===== config.mk =====
export PLATFORM = ihp-sg13g2
export DESIGN_NAME = uart_rx_oversample
export DESIGN_NICKNAME = d
export VERILOG_FILES = /design/src/rtl/uart_rx_oversample.sv
export SDC_FILE = /design/constraint.sdc
export NUM_CORES = 1
export LEC_CHECK = 0
export ABC_AREA = 0
export BUFFER_PORTS_ARGS = -buffer_cell sg13g2_buf_2
export CAP_MARGIN = 30
export CORE_ASPECT_RATIO = 2
export CORE_UTILIZATION = 55
export DETAILED_ROUTE_END_ITERATION = 12
export GPL_TIMING_DRIVEN = 0
export HOLD_SLACK_MARGIN = 0.15
export PLACE_DENSITY = 0.86
export SLEW_MARGIN = 10
export SYNTH_ARGS = -nofsm -noshare
export SYNTH_HDL_FRONTEND = slang
export SYNTH_SLANG_ARGS = --single-unit

===== constraint.sdc =====
create_clock -name clock_in -period 2.5 [get_ports clock_in]
set_clock_uncertainty 0.1 [all_clocks]
set_input_delay 0.375 -clock clock_in [delete_from_list [all_inputs] [get_ports clock_in]]
set_output_delay 0.375 -clock clock_in [all_outputs]
set_load 0.01 [all_outputs]

===== src/rtl/uart_rx_oversample.sv =====
// 8N1-style UART receiver with its own oversample tick derived from baud_div.
// It has a 2-FF rx synchronizer, mid-bit sampling, and one-cycle valid/error strobes.
module uart_rx_oversample #(
  parameter int DATA_BITS  = 8,
  parameter int OVERSAMPLE = 16,
  parameter int DIV_WIDTH  = 27
) (
  input  logic                 clock_in,
  input  logic                 rst,
  input  logic [DIV_WIDTH-1:0] baud_div,
  input  logic                 rx,
  output logic [DATA_BITS-1:0] rx_data,
  output logic                 rx_valid,
  output logic                 frame_err,
  output logic                 busy
);

  localparam int CNT_W = $clog2(OVERSAMPLE);
  localparam int BIT_W = (DATA_BITS > 1) ? $clog2(DATA_BITS) : 1;
  localparam logic [CNT_W-1:0] HALF_LAST = CNT_W'(OVERSAMPLE / 2 - 1);
  localparam logic [CNT_W-1:0] FULL_LAST = CNT_W'(OVERSAMPLE - 1);
  localparam logic [BIT_W-1:0] BIT_LAST  = BIT_W'(DATA_BITS - 1);

  typedef enum logic [1:0] {
    ST_IDLE,
    ST_START,
    ST_DATA,
    ST_STOP
  } state_e;

  state_e               state_q, state_d;
  logic                 sync1_q, sync1_d;
  logic                 sync2_q, sync2_d;
  logic [DIV_WIDTH-1:0] tcnt_q, tcnt_d;
  logic                 tick;
  logic [CNT_W-1:0]     sample_cnt_q, sample_cnt_d;
  logic [BIT_W-1:0]     bit_idx_q, bit_idx_d;
  logic [DATA_BITS-1:0] shift_q, shift_d;
  logic [DATA_BITS-1:0] rx_data_q, rx_data_d;
  logic                 rx_valid_q, rx_valid_d;
  logic                 frame_err_q, frame_err_d;
  logic                 busy_q, busy_d;
  logic                 rx_s;

  assign rx_s = sync2_q;

  always_comb begin
    sync1_d      = rx;
    sync2_d      = sync1_q;
    tick         = (tcnt_q >= baud_div);
    tcnt_d       = tick ? '0 : tcnt_q + DIV_WIDTH'(1);
    state_d      = state_q;
    sample_cnt_d = sample_cnt_q;
    bit_idx_d    = bit_idx_q;
    shift_d      = shift_q;
    rx_data_d    = rx_data_q;
    rx_valid_d   = 1'b0;
    frame_err_d  = 1'b0;

    if (tick) begin
      case (state_q)
        ST_IDLE: begin
          if (!rx_s) begin
            state_d      = ST_START;
            sample_cnt_d = '0;
          end
        end
        ST_START: begin
          // Half a bit in: confirm the start bit is still low, else treat it as a glitch.
          if (sample_cnt_q == HALF_LAST) begin
            sample_cnt_d = '0;
            bit_idx_d    = '0;
            state_d      = rx_s ? ST_IDLE : ST_DATA;
          end else begin
            sample_cnt_d = sample_cnt_q + CNT_W'(1);
          end
        end
        ST_DATA: begin
          if (sample_cnt_q == FULL_LAST) begin
            sample_cnt_d = '0;
            shift_d      = {rx_s, shift_q[DATA_BITS-1:1]};
            bit_idx_d    = bit_idx_q + BIT_W'(1);
            if (bit_idx_q == BIT_LAST) begin
              state_d = ST_STOP;
            end
          end else begin
            sample_cnt_d = sample_cnt_q + CNT_W'(1);
          end
        end
        ST_STOP: begin
          // Leaving at mid-stop lets a following start edge half a bit later be caught.
          if (sample_cnt_q == FULL_LAST) begin
            sample_cnt_d = '0;
            state_d      = ST_IDLE;
            if (rx_s) begin
              rx_data_d  = shift_q;
              rx_valid_d = 1'b1;
            end else begin
              frame_err_d = 1'b1;
            end
          end else begin
            sample_cnt_d = sample_cnt_q + CNT_W'(1);
          end
        end
        default: state_d = ST_IDLE;
      endcase
    end

    busy_d = (state_d != ST_IDLE);
  end

  always_ff @(posedge clock_in or negedge rst) begin
    if (!rst) begin
      state_q      <= ST_IDLE;
      sync1_q      <= 1'b1;
      sync2_q      <= 1'b1;
      tcnt_q       <= '0;
      sample_cnt_q <= '0;
      bit_idx_q    <= '0;
      shift_q      <= '0;
      rx_data_q    <= '0;
      rx_valid_q   <= 1'b0;
      frame_err_q  <= 1'b0;
      busy_q       <= 1'b0;
    end else begin
      state_q      <= state_d;
      sync1_q      <= sync1_d;
      sync2_q      <= sync2_d;
      tcnt_q       <= tcnt_d;
      sample_cnt_q <= sample_cnt_d;
      bit_idx_q    <= bit_idx_d;
      shift_q      <= shift_d;
      rx_data_q    <= rx_data_d;
      rx_valid_q   <= rx_valid_d;
      frame_err_q  <= frame_err_d;
      busy_q       <= busy_d;
    end
  end

  assign rx_data   = rx_data_q;
  assign rx_valid  = rx_valid_q;
  assign frame_err = frame_err_q;
  assign busy      = busy_q;

endmodule


==> results.md, run 1 <==
* Max Fclk at approximately 440 MHz
* Post-synth top area cell: dfrbpq_1
* Main synth FF type: dfrbpq_1
* Fin util at approximately 70%
* Port bufs at 40
* IR drop worst, VDD at about 0.0029 V
* DR WL/cell at around 25 µm
* Count of final hold-check violations at 0
* Share of layout cells above drive strength 1 at 16.9%
* Hold Path Class: reg -> reg
* CORE AREA at between 10000 and 15000 µm²
* CP max FO at 8
* Seq pwr share at between 40 and 50%
* P_sw at 702 µW
* DP Wirelength at ~7900 µm
* Max-cap viol count at 0
* Die Y at between 150 and 200 µm
* Root buffer cell: buf_8
* Clock power share at about 40%
* Fin area at ~7000 µm²
* Worst setup EP type: flop
* Die Width at 107 µm
* Largest net degree at the start of global routing at 17
* DR WL Metal3 at about 3700 µm
* Reg-to-reg critical path endpoint: rx_data[0]$_DFFE_PN0P_
* Tightest Pin Transition at between 400 and 500 ps
* Slew Viols, Final at 0
* Vias in the first global route at between 2000 and 3000
* Die area at ~19000 µm²
* R2R Path Start: tcnt_q[14]$_DFF_PN0_
* Initial drt markers at around 130
* Int Pwr at approximately 2.6 mW
* Status: finished, violations left
* Num CTS Buffers at 17
* Synth Warn # at 1
* DRC violation count after routing at 0
* Dpl cell area at a little over 6000 µm²
* Area grow syn2layout at 23.1%
* RePlAce Congestion at 0.479
* Register area share after synthesis at a little under 50%
* Logic gate share of total power at a little over an eighth
* RSZ-0062 raised after global routing: false
* CTS tree: built
* Starting density of the core at a little under three fifths
* Detailed Route WL at 10400 µm
* Power density over the cells at about 470 nW/µm²
* R2R depth at 14
* Syn nets at 366
* Rel. slew slack at a little over four fifths
* Minimum clock period at 2280 ps
* Vias at 2622
* Register-to-Register Setup Slack at approximately 220 ps
* Crit Path Category: reg -> reg
* Clock Sink Count at 57
* Worst Path Required at ~2600 ps
* Yosys cell types at 32
* Syn_area_per_cell at between 15 and 20 µm²
* Clock Tree Buf Depth at 2
* N_diodes at 0
* DRT Metal2 WL at 6180 µm
* Tcrit/Tclk final at 91.3%
* Global Route Usage Sum at between 7 and 8%
* Routed Antenna Nets at 0
* Clock-pin slew on the worst setup and hold paths at approximately 30 ps
* Post-synthesis register bit count at 57
* Switching portion of total power at between 20% and 30%
* CTS H-tree depth at 4
* Area contributors post-synth: dfrbpq_1, mux2_1, xnor2_1
* GRT overflow at 0
* Setup crit start kind: flop
* Violated checks: fanout limit
* Post-Syn Area at between 5000 and 6000 µm²
* Max-fanout violation count at 1
* Leakage power at between 200 and 250 nW
* I/O Pins at 41
* # setup viols final at 0
* Post-synth top area share at 49.1%
* DRT Pass-1 Iters at 4
* Nets at ~440
* First-pass GRT wire length at 16400 µm
* Worst setup path startpoint: tcnt_q[14]$_DFF_PN0_
* Number of vias per cell at between 6 and 7
* Initial antenna violation count at 0
* Critical Path AT at around 2400 ps
* Synth Instances at between 300 and 400
* Metal4 routed WL at around 560 µm
* FP Rows at 37
* Worst setup path endpoint: rx_data[0]$_DFFE_PN0P_
* Tap cells at 0
* Clock latency on the worst-skew pair at 290 ps
sequential cells by signal, indices dropped and copies added (netlist names):
signal / flops
bit_idx_q: 3
busy: 1
frame_err: 1
rx_data: 8
rx_s: 1
rx_valid: 1
sample_cnt_q: 4
shift_q: 8
state_q: 2
sync1_q: 1
tcnt_q: 27
power groups by stage:
stage / Sequential (mW) / Clock [mW] / Combinational (mW)
after floorplan: 1.52 / 0 / 0.321
after global placement: 1.53 / 0 / 0.408
after detailed placement: 1.54 / 0 / 0.439
after CTS: 1.53 / 1.32 / 0.447
after global routing: 1.55 / 1.36 / 0.501
final: 1.54 / 1.31 / 0.453
final cells by class:
cell class / instances / area [µm²]
multi-input combinational: 255 / 2730
timing repair buffer: 59 / 521
sequential: 57 / 2790
fill: 454 / 3000
clock inverter: 7 / 38.1
buffer: 9 / 94.3
inverter: 15 / 81.6
clock buffer: 17 / 749
cells in the mapped netlist (2+ instances only):
library cell / number
a21o_1: 2
a21oi_1: 15
a221oi_1: 6
a22oi_1: 3
and2_1: 9
and3_1: 4
and4_1: 2
and4_2: 2
buf_1: 4
buf_2: 3
dfrbpq_1: 57
inv_1: 15
mux2_1: 17
nand2_1: 21
nand2b_1: 18
nand3_1: 13
nand3b_1: 2
nand4_1: 9
nor2_1: 37
nor2b_1: 17
nor3_1: 8
nor4_1: 5
nor4_2: 2
o21ai_1: 18
or2_1: 4
xnor2_1: 19
xor2_1: 19
what timing repair did:
item                                   4_1_cts  5_1_grt
endpoints found under the hold margin        2        0
gates resized for setup                      0        2
hold buffers                                 2        0
setup endpoints to repair                    0        8
setup buffers                                0        1
critical path: stages (launching register included):
cell and delay (ps):
dfrbpq_1 240, xor2_1 130, nor4_1 170, nand4_1 160, nor4_1 160, a21oi_1 110, nand3_1 70, buf_2 90
buf_1 160, and2_1 120, buf_2 110, nand4_1 130, buf_4 120, buf_2 140, mux2_1 160
per-stage QoR:
stage	cells	hold slack [ps]	setup WS (ps)	TNS (ps)	total power, mW
finish	419	191	216	0	3.30
global route	419	210	26.7	0	3.41
CTS	418	192	102	0	3.30
detailed placement	392	92.5	-90.6	-567	1.98
global placement	376	85.7	168	0	1.94
floorplan	336	83.6	582	0	1.84
layer usage:
layer / part of all wire [%] / vias up / global-route usage [%]
Metal1: - / 1363 / -
Metal3: 35 / 94 / 9.78
Metal2: 59 / 1165 / 22.7
Metal5: 0 / - / 0
Metal4: 5.4 / 0 / 0.493
placed cells by master, fill, tap and decap left out, drive strengths merged:
cell	synthesis	layout
buf	9	83
dfrbpq	57	57
nor2	38	38
inv	15	22
nand2	22	22
xnor2	19	19
xor2	19	19
nand2b	18	18
o21ai	18	18
nor2b	17	17
mux2	17	17
a21oi	15	15
nand3	13	13
nand4	9	9
and2	9	9
nor3	9	9
nor4	7	7
a221oi	6	6
or2	4	4
and3	4	4
and4	4	4
a22oi	3	3
a21o	2	2
nand3b	2	2
dlygate4sd3	0	2
cell families after synthesis:
family | share of synthesized area [%]
simple gates | 24.9
flops | 49.1
compound gates | 7.81
xor+xnor | 9.69
buf+inv | 3.09
mux | 5.42
worst min-delay path by stage:
stage | end | slack (ps) | startpoint | cells past startpoint
3_5_place_dp | rx_s$_DFF_PN1_ | 90 | sync1_q$_DFF_PN1_ | 0
4_1_cts | bit_idx_q[1]$_DFFE_PN0P_ | 190 | bit_idx_q[1]$_DFFE_PN0P_ | 2
3_3_place_gp | rx_s$_DFF_PN1_ | 90 | sync1_q$_DFF_PN1_ | 0
6_report | bit_idx_q[1]$_DFFE_PN0P_ | 190 | bit_idx_q[1]$_DFFE_PN0P_ | 2
2_1_floorplan | rx_s$_DFF_PN1_ | 80 | sync1_q$_DFF_PN1_ | 0
5_1_grt | bit_idx_q[1]$_DFFE_PN0P_ | 210 | bit_idx_q[1]$_DFFE_PN0P_ | 2
Power figures use the tool's default switching activity.
==> inputs of run 2 (changes only) <==
CELL_PAD_IN_SITES_DETAIL_PLACEMENT = 1   (was default)
CELL_PAD_IN_SITES_GLOBAL_PLACEMENT = 1   (was default)
CORE_UTILIZATION = 45   (was 55)
PLACE_DENSITY = 0.87   (was 0.86)
==> results.md, run 2 (same netlist as run 1, synthesis figures left out) <==
* Status: finished, violations left
* Violated checks: fanout limit
* Rel. slew slack at 84.3% (+1.1 points)
* Placed insts at 392 (unchanged)
* Max-fanout violation count at 1 (unchanged)
* DP Wirelength at 8740 µm (+10%)
* R2R depth at 15 (+1)
* Vias in the first global route at 2736 (+7.2%)
* Crit-path most repeated cell: buf_2
* Tcrit/Tclk final at 92.4% (+1.0 points)
* DRC violation count after routing at 0 (unchanged)
* Starting density of the core at 46.4% (-11 points)
* Max Fclk at 433 MHz (-1.1%)
* Slew Viols, Final at 0 (unchanged)
* Area grow syn2layout at 23.6%
* Vias at 2642 (+0.76%)
* Num CTS Buffers at 17 (unchanged)
* Fin area at 7030 µm² (+0.39%)
* Commonest non-fill, non-tap cell in the layout: dfrbpq_1
* Leakage power at 332 nW (+38%)
* Max-cap viol count at 0 (unchanged)
* Initial drt markers at 157 (+24%)
* Reg-to-reg critical path endpoint: rx_data[0]$_DFFE_PN0P_
* Min Hold Slack at 185 ps (-6.36 ps)
* CP max FO at 8 (unchanged)
* RePlAce Congestion at 0.485 (+1.3%)
* Clock-pin slew on the worst setup and hold paths at 30 ps (about the same)
* Top reg by flops: tcnt_q
* Most frequent cells in the layout: dfrbpq_1, buf_2, nor2_1, inv_1, nand2_1
* Global Route Usage Sum at 7.67% (-0.23 points)
* DRT Pass-1 Iters at 4 (unchanged)
* Crit-path max cell delay at 230 ps (about the same)
* GRT overflow at 0 (unchanged)
* Detailed Route WL at 11600 µm (+11%)
* Minimum clock period at 2310 ps (+26.0 ps)
* Tightest Pin Transition at 394 ps (-26.4 ps)
* Share of layout cells above drive strength 1 at 17.6% (+0.67 points)
* Initial antenna violation count at 0 (unchanged)
* Final cell count without fillers at 420 (+0.24%)
* Worst setup EP type: flop
* Clock Tree Buf Depth at 2 (unchanged)
* Number of vias per cell at 6.29 (+0.52%)
* Worst Path Required at 2570 ps (about the same)
* Nets at 445 (+0.23%)
* Port bufs at 40 (unchanged)
* Die Width at 115 µm (+7.1%)
* Clock latency on the worst-skew pair at 290 ps (about the same)
* Die area at 22200 µm² (+16%)
* N_diodes at 0 (unchanged)
* Clock Sink Count at 57 (unchanged)
* Worst setup path startpoint: tcnt_q[19]$_DFF_PN0_
* Count of final hold-check violations at 0 (unchanged)
* Largest register FFs at 27 (unchanged)
* Setup crit start kind: flop
* Critical path cell sequence: xor2_1 > nor4_1 > nand3_1 > buf_4 > nor4_1 > a21oi_1 > nand3_1 > buf_2 > buf_2 > and2_1 > buf_2 > nand4_1 > buf_4 > buf_2 > mux2_1
* Dpl cell area at 6170 µm² (unchanged)
* Routed Antenna Nets at 0 (unchanged)
* CORE AREA at 12300 µm² (+23%)
* RSZ-0062 raised after global routing: false
* R2R Path Start: tcnt_q[19]$_DFF_PN0_
* Power density over the cells at 472 nW/µm² (+0.17%)
* DR WL/cell at 27.6 µm (+11%)
* Die Y at 194 µm (+8.5%)
* CP max-delay cell: dfrbpq_1
* Hold Path Origin: bit_idx_q[1]$_DFFE_PN0P_
* IR drop worst, VDD at 0.00404 V (+40%)
* CTS H-tree depth at 4 (unchanged)
* Hold Path Class: reg -> reg
* I/O Pins at 41 (unchanged)
* Register-to-Register Setup Slack at 190 ps (-30 ps)
* Largest net degree at the start of global routing at 17 (unchanged)
* Critical Path AT at 2380 ps (+30 ps)
* Worst setup path endpoint: rx_data[0]$_DFFE_PN0P_
* CTS tree: built
* Crit Path Category: reg -> reg
* Root buffer cell: buf_8
* Tap cells at 0 (unchanged)
* # fillers at 801 (+76%)
* First-pass GRT wire length at 18200 µm (+11%)
* # setup viols final at 0 (unchanged)
* FP Rows at 41 (+11%)
-- run 2: changes by cell type in the layout (fill, tap and decap cells not counted) --
cell / previous run / this run
buf_1: 20 / 19
nor4_2: 2 / 3
buf_2: 44 / 45
buf_4: 1 / 2
nor4_1: 5 / 4
-- run 2: worst min path at each step --
stage / depth (start not counted) / slack [ps] / endpoint
2_1_floorplan: 0 / 80 / rx_s$_DFF_PN1_
3_3_place_gp: 0 / 90 / rx_s$_DFF_PN1_
3_5_place_dp: 0 / 90 / rx_s$_DFF_PN1_
4_1_cts: 2 / 190 / bit_idx_q[1]$_DFFE_PN0P_
5_1_grt: 2 / 210 / bit_idx_q[1]$_DFFE_PN0P_
6_report: 2 / 180 / bit_idx_q[1]$_DFFE_PN0P_
-- run 2: per-layer routing --
layer   wire length, µm  track usage [%]  up-vias
Metal3             4010             9.25       61
Metal1                -                -     1368
Metal2             7260             22.7     1213
Metal4              307            0.168        0
Metal5                0                0        -
-- run 2: power breakdown --
part           switching [mW]  total, mW  internal [mW]
Clock                   0.356       1.32          0.963
Combinational           0.253      0.460          0.207
Sequential              0.110       1.54           1.43
Total                   0.719       3.32           2.60
-- run 2: per-stage QoR --
step | power (mW) | util, % | TNS (ps) | setup slack [ps]
2_1_floorplan | 1.84 | - | 0 | 582
3_3_place_gp | 1.95 | 49.3 | 0 | 114
3_5_place_dp | 1.99 | 50.3 | -2050 | -197
4_1_cts | 3.32 | 57.1 | 0 | 16.4
5_1_grt | 3.43 | 57.3 | 0 | 30.0
6_report | 3.32 | 57.3 | 0 | 190
-- run 2: cell type report --
cell class                 instances  area, µm²  share of cell area [%]
timing repair buffer              60        537                    7.63
clock buffer                      17        749                    10.7
inverter                          15       81.6                    1.16
buffer                             9       94.3                    1.34
sequential                        57       2790                    39.7
clock inverter                     7       38.1                   0.542
multi-input combinational        255       2740                    39.0
-- run 2: critical path, delay by kind of cell, from the launching register on --
family | cells | cell delay (ps)
multiplexers | 1 | 160
buffers and inverters | 6 | 690
AO/OA/AOI/OAI | 1 | 110
flip-flops | 1 | 230
XOR/XNOR | 1 | 130
AND/OR/NAND/NOR | 6 | 750
-- run 2: timing repair --
| action | in CTS | in global routing |
|---|---|---|
| setup endpoints to repair | 7 | 16 |
| cloned | 0 | 0 |
| hold buffers | 2 | 0 |
| pin swaps | 1 | 0 |
| hold endpoints to repair | 2 | 0 |
| resized for setup | 0 | 4 |
| setup buffers | 2 | 0 |
==> inputs of run 3 (changes only) <==
BUFFER_PORTS_ARGS = default   (was -buffer_cell sg13g2_buf_2)
DONT_BUFFER_PORTS = 1   (was default)
PLACE_DENSITY = 0.82   (was 0.87)
==> results.md, run 3 (same netlist as run 1, synthesis figures left out) <==
* Starting density of the core at 46.4% (unchanged)
* Die Width at 115 µm (unchanged)
* DRC violation count after routing at 0 (unchanged)
* CTS H-tree depth at 4 (unchanged)
* Violated checks: fanout limit
* Hold Path Class: reg -> reg
* Routed Antenna Nets at 0 (unchanged)
* Number of vias per cell at 6.63 (+5.5%)
* Setup crit start kind: flop
* Crit Path Category: reg -> reg
* DRT Pass-1 Iters at 4 (unchanged)
* Die area at 22200 µm² (unchanged)
* Critical Path AT at 2420 ps (+40 ps)
* Largest net degree at the start of global routing at 58 (+41)
* Root buffer cell: buf_8
* Commonest non-fill, non-tap cell in the layout: dfrbpq_1
* DP Wirelength at 8040 µm (-8.1%)
* Max Fclk at 425 MHz (-1.8%)
* Register-to-Register Setup Slack at 150 ps (-40 ps)
* Max-fanout violation count at 1 (unchanged)
* Area grow syn2layout at 17.3%
* Vias in the first global route at 2487 (-9.1%)
* Count of final hold-check violations at 0 (unchanged)
* I/O Pins at 41 (unchanged)
* Dpl cell area at 5740 µm² (-7.1%)
* Max-cap viol count at 0 (unchanged)
* Clock latency on the worst-skew pair at 290 ps (about the same)
* Dpl ws at -107 ps (+89.9 ps)
* Leakage power at 358 nW (+7.7%)
* # fillers at 793 (-1.0%)
* N_diodes at 0 (unchanged)
* Most frequent cells in the layout: dfrbpq_1, nor2_1, inv_1, nand2_1
* Slew Viols, Final at 0 (unchanged)
* Status: finished, violations left
* FP Rows at 41 (unchanged)
* Vias at 2521 (-4.6%)
* RSZ-0062 raised after global routing: false
* Nets at 405 (-9.0%)
* Detailed Route WL at 11800 µm (+2.1%)
* Crit-path most repeated cell: buf_2
* Tcrit/Tclk final at 94.1% (+1.7 points)
* Top Family by Delay on Critical Path: simple AND/OR/NAND/NOR gates
* Num CTS Buffers at 17 (unchanged)
* DR WL/cell at 31.1 µm (+13%)
* Global Route Usage Sum at 7.57% (-0.098 points)
* Fin area at 6680 µm² (-5.1%)
* Reg-to-reg critical path endpoint: rx_data[0]$_DFFE_PN0P_
* RePlAce Congestion at 0.501 (+3.3%)
* Rel. slew slack at 84.1% (-0.22 points)
* Top reg by flops: tcnt_q
* First-pass GRT wire length at 17700 µm (-2.3%)
* Minimum clock period at 2350 ps (+42.5 ps)
* Clock Sink Count at 57 (unchanged)
* Hold Path Origin: bit_idx_q[1]$_DFFE_PN0P_
* Clock Tree Buf Depth at 2 (unchanged)
* Worst Path Required at 2570 ps (about the same)
* Final worst slack at 148 ps (-42.5 ps)
* Crit-path max cell delay at 210 ps (-20 ps)
* Hold Path Cell Cnt at 2 (unchanged)
* Largest register FFs at 27 (unchanged)
* Power density over the cells at 494 nW/µm² (+4.7%)
* Worst setup EP type: flop
* Port bufs at 0 (-100%)
* Initial drt markers at 176 (+12%)
* Share of layout cells above drive strength 1 at 8.95% (-8.7 points)
* Initial antenna violation count at 0 (unchanged)
* R2R depth at 15 (unchanged)
* Critical path cell sequence: buf_8 > xor2_1 > nor4_2 > nand4_1 > nor4_2 > a21oi_1 > nand3_1 > buf_2 > buf_2 > and2_1 > buf_2 > nand4_1 > buf_4 > buf_2 > mux2_1
* Tightest Pin Transition at 399 ps (+5.50 ps)
* Buf+Inv Stages, Crit Path at 6 (unchanged)
* R2R Path Start: tcnt_q[18]$_DFF_PN0_
* CP max-delay cell: nand4_1
* GRT overflow at 0 (unchanged)
* # setup viols final at 0 (unchanged)
* Clock-pin slew on the worst setup and hold paths at 30 ps (about the same)
* IR drop worst, VDD at 0.00546 V (+35%)
* CP max FO at 8 (unchanged)
* Die Y at 194 µm (unchanged)
* Tap cells at 0 (unchanged)
* CORE AREA at 12300 µm² (unchanged)
* CTS tree: built
* Min Hold Slack at 184 ps (-1.48 ps)
* Fin util at 54.4% (-2.9 points)
* Hold-critical path endpoint: bit_idx_q[1]$_DFFE_PN0P_
==> run 3: changes by cell type in the layout (fill, tap and decap cells not counted) <==
cell	delta
buf_4	-1
buf_2	-40
nor3_1	+1
nor3_2	-1
dlygate4sd3_1	+1
nor4_2	+1
dfrbpq_2	+1
dfrbpq_1	-1
nor4_1	-1
==> run 3: stage by stage <==
step           setup TNS (ps)  power, mW  instances
4_1_cts                     0       3.30        370
6_report                    0       3.30        380
3_3_place_gp                0       1.92        336
5_1_grt                     0       3.42        380
3_5_place_dp             -746       1.95        342
2_1_floorplan               0       1.84        336
==> run 3: report_power, final <==
part	internal (mW)	switching, mW
registers	1.43	0.116
clock network	0.964	0.359
logic	0.192	0.240
==> run 3: final cells by class <==
| cell class | count | area [µm²] | area share (%) |
|---|---|---|---|
| timing repair buffer | 20 | 176 | 2.64 |
| buffer | 9 | 94.3 | 1.41 |
| multi-input combinational | 255 | 2750 | 41.1 |
| clock buffer | 17 | 749 | 11.2 |
| sequential | 57 | 2790 | 41.8 |
| clock inverter | 7 | 38.1 | 0.570 |
| inverter | 15 | 81.6 | 1.22 |
==> run 3: how the worst max path moves through the flow <==
stage                     cells after the start                      to                 start
after floorplan                              12  rx_data[0]$_DFFE_PN0P_          baud_div[22]
after global placement                       10  shift_q[4]$_DFFE_PN0P_          baud_div[26]
after detailed placement                     14  rx_data[0]$_DFFE_PN0P_          baud_div[22]
after CTS                                    14  rx_data[0]$_DFFE_PN0P_  tcnt_q[13]$_DFF_PN0_
after global routing                         15  rx_data[0]$_DFFE_PN0P_  tcnt_q[18]$_DFF_PN0_
final                                        15  rx_data[0]$_DFFE_PN0P_  tcnt_q[18]$_DFF_PN0_
==> run 3: worst min-delay path, cell delays in order, from the launching register on <==
cell,delay (ps)
dfrbpq_1,170
a21oi_1,40
nor2_1,30
==> run 3: layer usage <==
| layer | track usage [%] | up-vias | wire length (µm) |
|---|---|---|---|
| Metal1 | - | 1284 | - |
| Metal2 | 22.5 | 1174 | 7510 |
| Metal3 | 8.95 | 63 | 4000 |
| Metal4 | 0.314 | 0 | 312 |
| Metal5 | 0 | - | 0 |
==> run 3: timing repair <==
item	CTS	global route
hold buffers	3	0
hold endpoints to repair	59	0
setup endpoints to repair	6	24
pin swaps	1	1
setup buffers	1	0
gates resized for setup	1	4
